===== config.mk =====
export PLATFORM = asap7
export DESIGN_NAME = inv_mix_columns_iter
export DESIGN_NICKNAME = d
export VERILOG_FILES = /design/src/rtl/inv_mix_columns_iter.sv
export SDC_FILE = /design/constraint.sdc
export NUM_CORES = 1
export LEC_CHECK = 0
export BUFFER_PORTS_ARGS = -buffer_cell BUFx2_ASAP7_75t_R
export CORE_ASPECT_RATIO = 0.6
export CORE_MARGIN = 1
export CORE_UTILIZATION = 60
export CORNER = TC
export DETAILED_ROUTE_END_ITERATION = 8
export GPL_TIMING_DRIVEN = 0
export PLACE_DENSITY = 0.83
export SLEW_MARGIN = 20
export SYNTH_ARGS = -nofsm -noshare
export SYNTH_HDL_FRONTEND = slang
export SYNTH_SLANG_ARGS = --single-unit

===== constraint.sdc =====
# times in ps, capacitances in fF
create_clock -name clk -period 618 [get_ports clk]
set_input_delay 92.7 -clock clk [delete_from_list [all_inputs] [get_ports clk]]
set_output_delay 92.7 -clock clk [all_outputs]
set_load 2 [all_outputs]

===== src/rtl/inv_mix_columns_iter.sv =====
// Iterative AES InvMixColumns: one shared column mixer is applied to columns 0..3
// on successive clocks. enable=0 passes the state through with identical timing.
module inv_mix_columns_iter (
  input  logic         clk,
  input  logic         rst_n,
  input  logic         start,
  input  logic         enable,
  input  logic [127:0] currentState,
  output logic         busy,
  output logic         done,
  output logic [127:0] newState
);

  typedef enum logic {IDLE = 1'b0, RUN = 1'b1} state_t;

  state_t       state, state_next;
  logic [1:0]   col;
  logic [127:0] buffer, buffer_upd;
  logic         mode;
  logic [31:0]  col_in, col_out;

  function automatic logic [7:0] xt(input logic [7:0] b);
    return {b[6:0], 1'b0} ^ (b[7] ? 8'h1b : 8'h00);
  endfunction

  // 09/0b/0d/0e products assembled from the shared x2/x4/x8 chain
  function automatic logic [31:0] inv_mix(input logic [31:0] c);
    logic [7:0] s [4];
    logic [7:0] m9 [4];
    logic [7:0] mb [4];
    logic [7:0] md [4];
    logic [7:0] me [4];
    logic [7:0] x2, x4, x8;
    for (int unsigned i = 0; i < 4; i++) begin
      s[i]  = c[31 - 8*i -: 8];
      x2    = xt(s[i]);
      x4    = xt(x2);
      x8    = xt(x4);
      m9[i] = x8 ^ s[i];
      mb[i] = x8 ^ x2 ^ s[i];
      md[i] = x8 ^ x4 ^ s[i];
      me[i] = x8 ^ x4 ^ x2;
    end
    return {me[0] ^ mb[1] ^ md[2] ^ m9[3],
            m9[0] ^ me[1] ^ mb[2] ^ md[3],
            md[0] ^ m9[1] ^ me[2] ^ mb[3],
            mb[0] ^ md[1] ^ m9[2] ^ me[3]};
  endfunction

  assign col_out = inv_mix(col_in);
  assign busy    = (state == RUN);

  always_comb begin
    col_in     = '0;
    buffer_upd = buffer;
    unique case (col)
      2'd0: col_in = buffer[127:96];
      2'd1: col_in = buffer[95:64];
      2'd2: col_in = buffer[63:32];
      2'd3: col_in = buffer[31:0];
    endcase
    if (mode) begin
      unique case (col)
        2'd0: buffer_upd[127:96] = col_out;
        2'd1: buffer_upd[95:64]  = col_out;
        2'd2: buffer_upd[63:32]  = col_out;
        2'd3: buffer_upd[31:0]   = col_out;
      endcase
    end
  end

  always_comb begin
    state_next = state;
    unique case (state)
      IDLE: if (start) state_next = RUN;
      RUN:  if (col == 2'd3) state_next = IDLE;
    endcase
  end

  always_ff @(posedge clk or negedge rst_n) begin
    if (!rst_n) state <= IDLE;
    else        state <= state_next;
  end

  always_ff @(posedge clk or negedge rst_n) begin
    if (!rst_n) begin
      col      <= '0;
      buffer   <= '0;
      mode     <= 1'b0;
      newState <= '0;
      done     <= 1'b0;
    end else begin
      done <= 1'b0;
      unique case (state)
        IDLE: begin
          if (start) begin
            buffer <= currentState;
            mode   <= enable;
            col    <= '0;
          end
        end
        RUN: begin
          buffer <= buffer_upd;
          col    <= col + 2'd1;
          if (col == 2'd3) begin
            newState <= buffer_upd;
            done     <= 1'b1;
          end
        end
      endcase
    end
  end

endmodule


## After elaboration in Yosys (flattened, before gate mapping)

Cells that the tools add are included.

| word-level totals | value |
|---|---|
| register bits | 261 |
| bits of input ports | 132 |
| output and inout bits | 130 |

| cells by class | value |
|---|---|
| $add $sub $neg | 1 |
| equality and inequality tests | 4 |
| muxes and demuxes | 27 |
| bitwise gates (word level) | 49 |
| reductions and logical operators | 3 |

Operators with widths:

| operator | number |
|---|---|
| $xor 8x8->8 | 36 |
| $mux 128 | 2 |
| $pmux 128 s2 | 1 |
| $mux 32 | 4 |
| $pmux 32 s4 | 1 |
| $xor 8x5->8 | 12 |
| $mux 5 | 12 |
| $eq 2x2->1 const B | 2 |
| $mux 1 | 4 |
| $pmux 2 s2 | 1 |
| $reduce_and 2->1 | 2 |
| $add 2x1->2 const B | 1 |
| $eq 2x1->1 const B | 1 |
| $logic_not 2->1 | 1 |
| $mux 2 | 1 |
| $ne 2x2->1 const B | 1 |
| $pmux 1 s2 | 1 |
| $not 1->1 | 1 |

## Logic depth before layout (Yosys ltp)

| logic depth | value |
|---|---|
| depth in word-level cells | 16 |
| mapped depth | 12 |
| depth with buffers taken out | 9 |

## Worst setup path after synthesis

Ideal clock, no wire load.

| path | value |
|---|---|
| kind | register to register |
| start | reg col[0] |
| end | reg buffer[20] |
| data arrival time | 427.8 ps |
| data required time | 598.7 ps |
| path slack | 170.9 ps |
| stages on the path, launching flop included | 12 |
| path buffers | 2 |
| clock period less this slack | 447.1 ps |
| cells stage by stage | DFFASRHQNx1 BUFx6f BUFx2 AND2x2 AO211x2 OA211x2 OA211x2 OR3x1 NAND2x2 XNOR2x2 XNOR2x2 OA31x2 |

| on the way | value |
|---|---|
| longest elaborated chain between the ends | 14 |
| elaborated cells on any way between the ends | 41 |
| classes of those cells | eq/ne (3); mux (15); bitwise (22); reduce/logical (1) |

Ends and longest elaborated chain:

| what | line | RTL |
|---|---|---|
| from (decl) | 17 | `logic [1:0] col;` |
| from (signal assigned) | 104 | `col <= col + 2'd1;` |
| $eq 2x2->1, or another cell as far along | 56, 63 |  |
| $pmux 32 s4 | 56 | `unique case (col)` |
| $xor 8x5->8 | 23 | `return {b[6:0], 1'b0} ^ (b[7] ? 8'h1b : 8'h00);` |
| $mux 5 or $xor 8x5->8 (tied branches) | 23 |  |
| $xor 8x5->8 or $mux 5 (tied branches) | 23 |  |
| $xor 8x5->8 | 23 |  |
| $xor 8x8->8 (2 in series) | 42 | `me[i] = x8 ^ x4 ^ x2;` |
| $xor 8x8->8 (3 in series) | 45 | `m9[0] ^ me[1] ^ mb[2] ^ md[3],` |
| $mux 32 * | 63 | `unique case (col)` |
| $mux 128 * | 62 | `if (mode) begin` |
| $pmux 128 s2 * | 94 | `unique case (state)` |
| to (signal assigned) | 97 | `buffer <= currentState;` |
| to (signal assigned) | 103 | `buffer <= buffer_upd;` |
| to (decl) | 18 | `logic [127:0] buffer, buffer_upd;` |

Mark *: on every way between the ends. The rest lies on a longest branch, timed or not.
A chain may end at the register's enable or synchronous reset.

## Final worst setup path

| path | value |
|---|---|
| start | reg col[0] |
| end | reg newState[20] |

| on the way | value |
|---|---|
| longest elaborated chain between the ends | 13 |
| elaborated cells on any way between the ends | 41 |
| classes of those cells | eq/ne (3); mux (14); bitwise (22); reduce/logical (2) |

Ends and longest elaborated chain:

| what | line | RTL |
|---|---|---|
| $eq 2x2->1, or another cell as far along | 56, 63, 105 |  |
| $pmux 32 s4 | 56 |  |
| $xor 8x5->8 | 23 |  |
| $mux 5 or $xor 8x5->8 (tied branches) | 23 |  |
| $xor 8x5->8 or $mux 5 (tied branches) | 23 |  |
| $xor 8x5->8 | 23 |  |
| $xor 8x8->8 (2 in series) | 42 |  |
| $xor 8x8->8 (3 in series) | 45 |  |
| $mux 32 | 63 |  |
| $mux 128 | 62 |  |
| to (signal assigned) | 106 | `newState <= buffer_upd;` |
| to (decl) | 11 | `output logic [127:0] newState` |

Parallel ways exist; a longest one is shown, timed or not.

==> flow_summary.toml <==
[detailed_routing]
drt_iter0_drc = 1016
drt-m2-wl_um = 2880
avgRoutedWirePerCell_um = 3.70
drtPass1Iterations = 6
remaining_drc_errors = 0
vias = 26782
vias_per_cell = 9.22
m3WireLength_um = 4360
route.m4.wl_um = 2860
totalWireLength_um = 10800
final_antenna_net_count = 0

[global_routing]
grt_max_degree = 84
grt-ovfl-total = 0
grt_pass1_vias = 23467
grt_usage_pct = 20.4
grt_pass1_wl_um = 14800

[timing]
final_max_slew_viol_count = 0
rsz0062_at_grt = "no"
finalCriticalPeriod_ps = 525
setup_ws_ps = 93.0
setup_violations = 0
timing.fmax_mhz = 1900
hold_violations = 0
skew_ps = 10.8
relSlewSlack_pct = 36.7
setup_total_negative_slack_ps = 0
worstMarginPinSlew_ps = 203
timing.final.crit_share_pct = 85.0

[outcome]
outcome = "complete, no violations"

[place]
dp_hpwl_um = 8530
dp.cells = 2878
place_ws_ps = 120
io_buffers = 260
gp_congestion = 0.746

[clock_network]
cts.path.max_buffers = 3
cts-resized-gates = 0
clk_latency_ps = 91
cts_made_buffers = 15
cts_setup_buffers = 0
cts-htree-levels = 1
cts_sinks = 261
clk_pin_slew_worst_paths_ps = 19
hold_buffers = 0
cts_tree = "done"
root_buffer = "BUFx8"

[layout]
diodes = 0
syn2layout_area_growth_pct = 13.7
finalNetCount = 2866
drive_gt1_share_pct = 42.3
layout_common_cells = "BUFx2, DFFASRHQNx1, TIEHIx1"
finalNonFillerCells = 2904
final_common_cell = "BUFx2"

[critical_path]
cp_max_fo = 10
r2r_cells = 11
cp-start-kind = "register"
required_ps = 683
crit_path_top_delay_cell = "DFFASRHQNx1"
max_stage_delay_ps = 61
cp-end-kind = "register"
crit_type = "reg -> reg"
worstPathArrival_ps = 590
worstPathCellList = "BUFx6f > BUFx2 > AND2x2 > AOI211x1 > AO211x2 > AND4x2 > NOR3x1 > OR2x2 > XOR2x2 > XNOR2x2 > OA31x2"
r2r_setup_slack_ps = 93

[min_path]
hold_path_class = "in -> async"

[synthesis]
synth-seq-cells = 261
synth_async_sr_flop_share_pct = 100
syn_area_sq_um = 309
syn_avg_cell_area_sq_um = 0.141
synthTopCellsByArea = "DFFASRHQNx1, AO211x2, OA211x2"
synth_top_cell_by_area = "DFFASRHQNx1"
ys_warn_count = 1
synthFlopType = "DFFASRHQNx1"
ys_types = 40
yosysSeqAreaShare_pct = 32.1
syn_inst = 2194
synth.top_cell.area_share_pct = 32.1

[floorplanning]
pin_count = 262
dieArea_sq_um = 612
core_area_sq_um = 505
start_util_pct = 61.1
rows = 64
fp.dieH_um = 19.6
fp.dieW_um = 31.3

[job]
drv_cap = 0
-- cells in the mapped netlist (3+ instances only) --
| cell | count |
|---|---|
| AND2x2 | 148 |
| AND3x1 | 79 |
| AND4x1 | 39 |
| AO211x2 | 130 |
| AO21x1 | 184 |
| AO221x1 | 10 |
| AO22x1 | 41 |
| AO22x2 | 4 |
| AOI211x1 | 67 |
| AOI21x1 | 79 |
| AOI22x1 | 10 |
| BUFx2 | 140 |
| BUFx3 | 11 |
| BUFx4f | 4 |
| BUFx6f | 3 |
| DFFASRHQNx1 | 261 |
| INVx1 | 198 |
| NAND2x1 | 152 |
| NAND3x1 | 4 |
| NOR2x1 | 87 |
| NOR3x1 | 7 |
| OA211x2 | 160 |
| OA21x2 | 107 |
| OA31x2 | 10 |
| OAI21x1 | 12 |
| OAI22x1 | 3 |
| OR2x2 | 5 |
| OR3x1 | 60 |
| OR4x1 | 27 |
| XNOR2x2 | 116 |
| XOR2x2 | 27 |
-- layer usage --
layer	GRT usage [%]	vias up	share of wire, %
M7	0.0459	-	0.037
M3	34.8	3631	41
M4	16.6	611	27
M5	5.83	87	5.2
M6	0.597	4	0.85
M1	-	8599	-
M2	44.5	13850	27
-- through the flow --
stage	hold slack, ps	instance area [sq um]	util (%)
detailed placement	57.4	345	68.3
global route	8.03	351	69.5
global placement	56.9	344	68.1
finish	13.1	351	69.5
floorplan	54.8	320	-
CTS	11.8	351	69.5
-- sequential cells by signal (all words and copies together) (netlist names) --
| name | count |
|---|---|
| col | 2 |
| done | 1 |
| busy | 1 |
| mode | 1 |
| newState | 128 |
| buffer | 128 |
-- kinds of logic after synthesis --
kind of cell / Yosys count / synth area share [%]
XOR/XNOR: 143 / 7.43
flip-flops: 261 / 32.1
other: 1 / 0.0142
AND/OR/NAND/NOR: 610 / 17.9
AO/OA/AOI/OAI: 819 / 35.7
buffers and inverters: 360 / 6.90
-- critical path, delay by kind of cell, from the launching register on --
kind | cells | cell delay [ps]
compound gates | 3 | 127
xor+xnor | 2 | 74
buf+inv | 2 | 64
flops | 1 | 61
simple gates | 4 | 165
-- path summary, 6_finish.rpt --
path | from | to
max in group asynchronous | rst_n | buffer[127]$_DFFE_PN0P_
max reg2reg | col[0]$_DFFE_PN0P_ | newState[20]$_DFFE_PN0P_
min in group clk | enable | mode$_DFFE_PN0P_
min reg2reg | newState[75]$_DFFE_PN0P_ | newState[75]$_DFFE_PN0P_
min | rst_n | buffer[52]$_DFFE_PN0P_
max | col[0]$_DFFE_PN0P_ | newState[20]$_DFFE_PN0P_
-- area by class of cell --
cell class              instances  area [sq um]
multi-input cells            1572           188
repair buffers                263          20.4
well taps                     161          4.69
plain buffers                 160          12.5
clock buffers                  21          5.25
flip-flops and latches        261          98.9
inverters                     200          8.84
tie cells                     261          11.4
clock inverters                 5         0.729
fillers                      2602           154
Power is left out: the tool's default activity adds up to more than one toggle a clock period on the data nets, which glitch-free logic cannot reach.
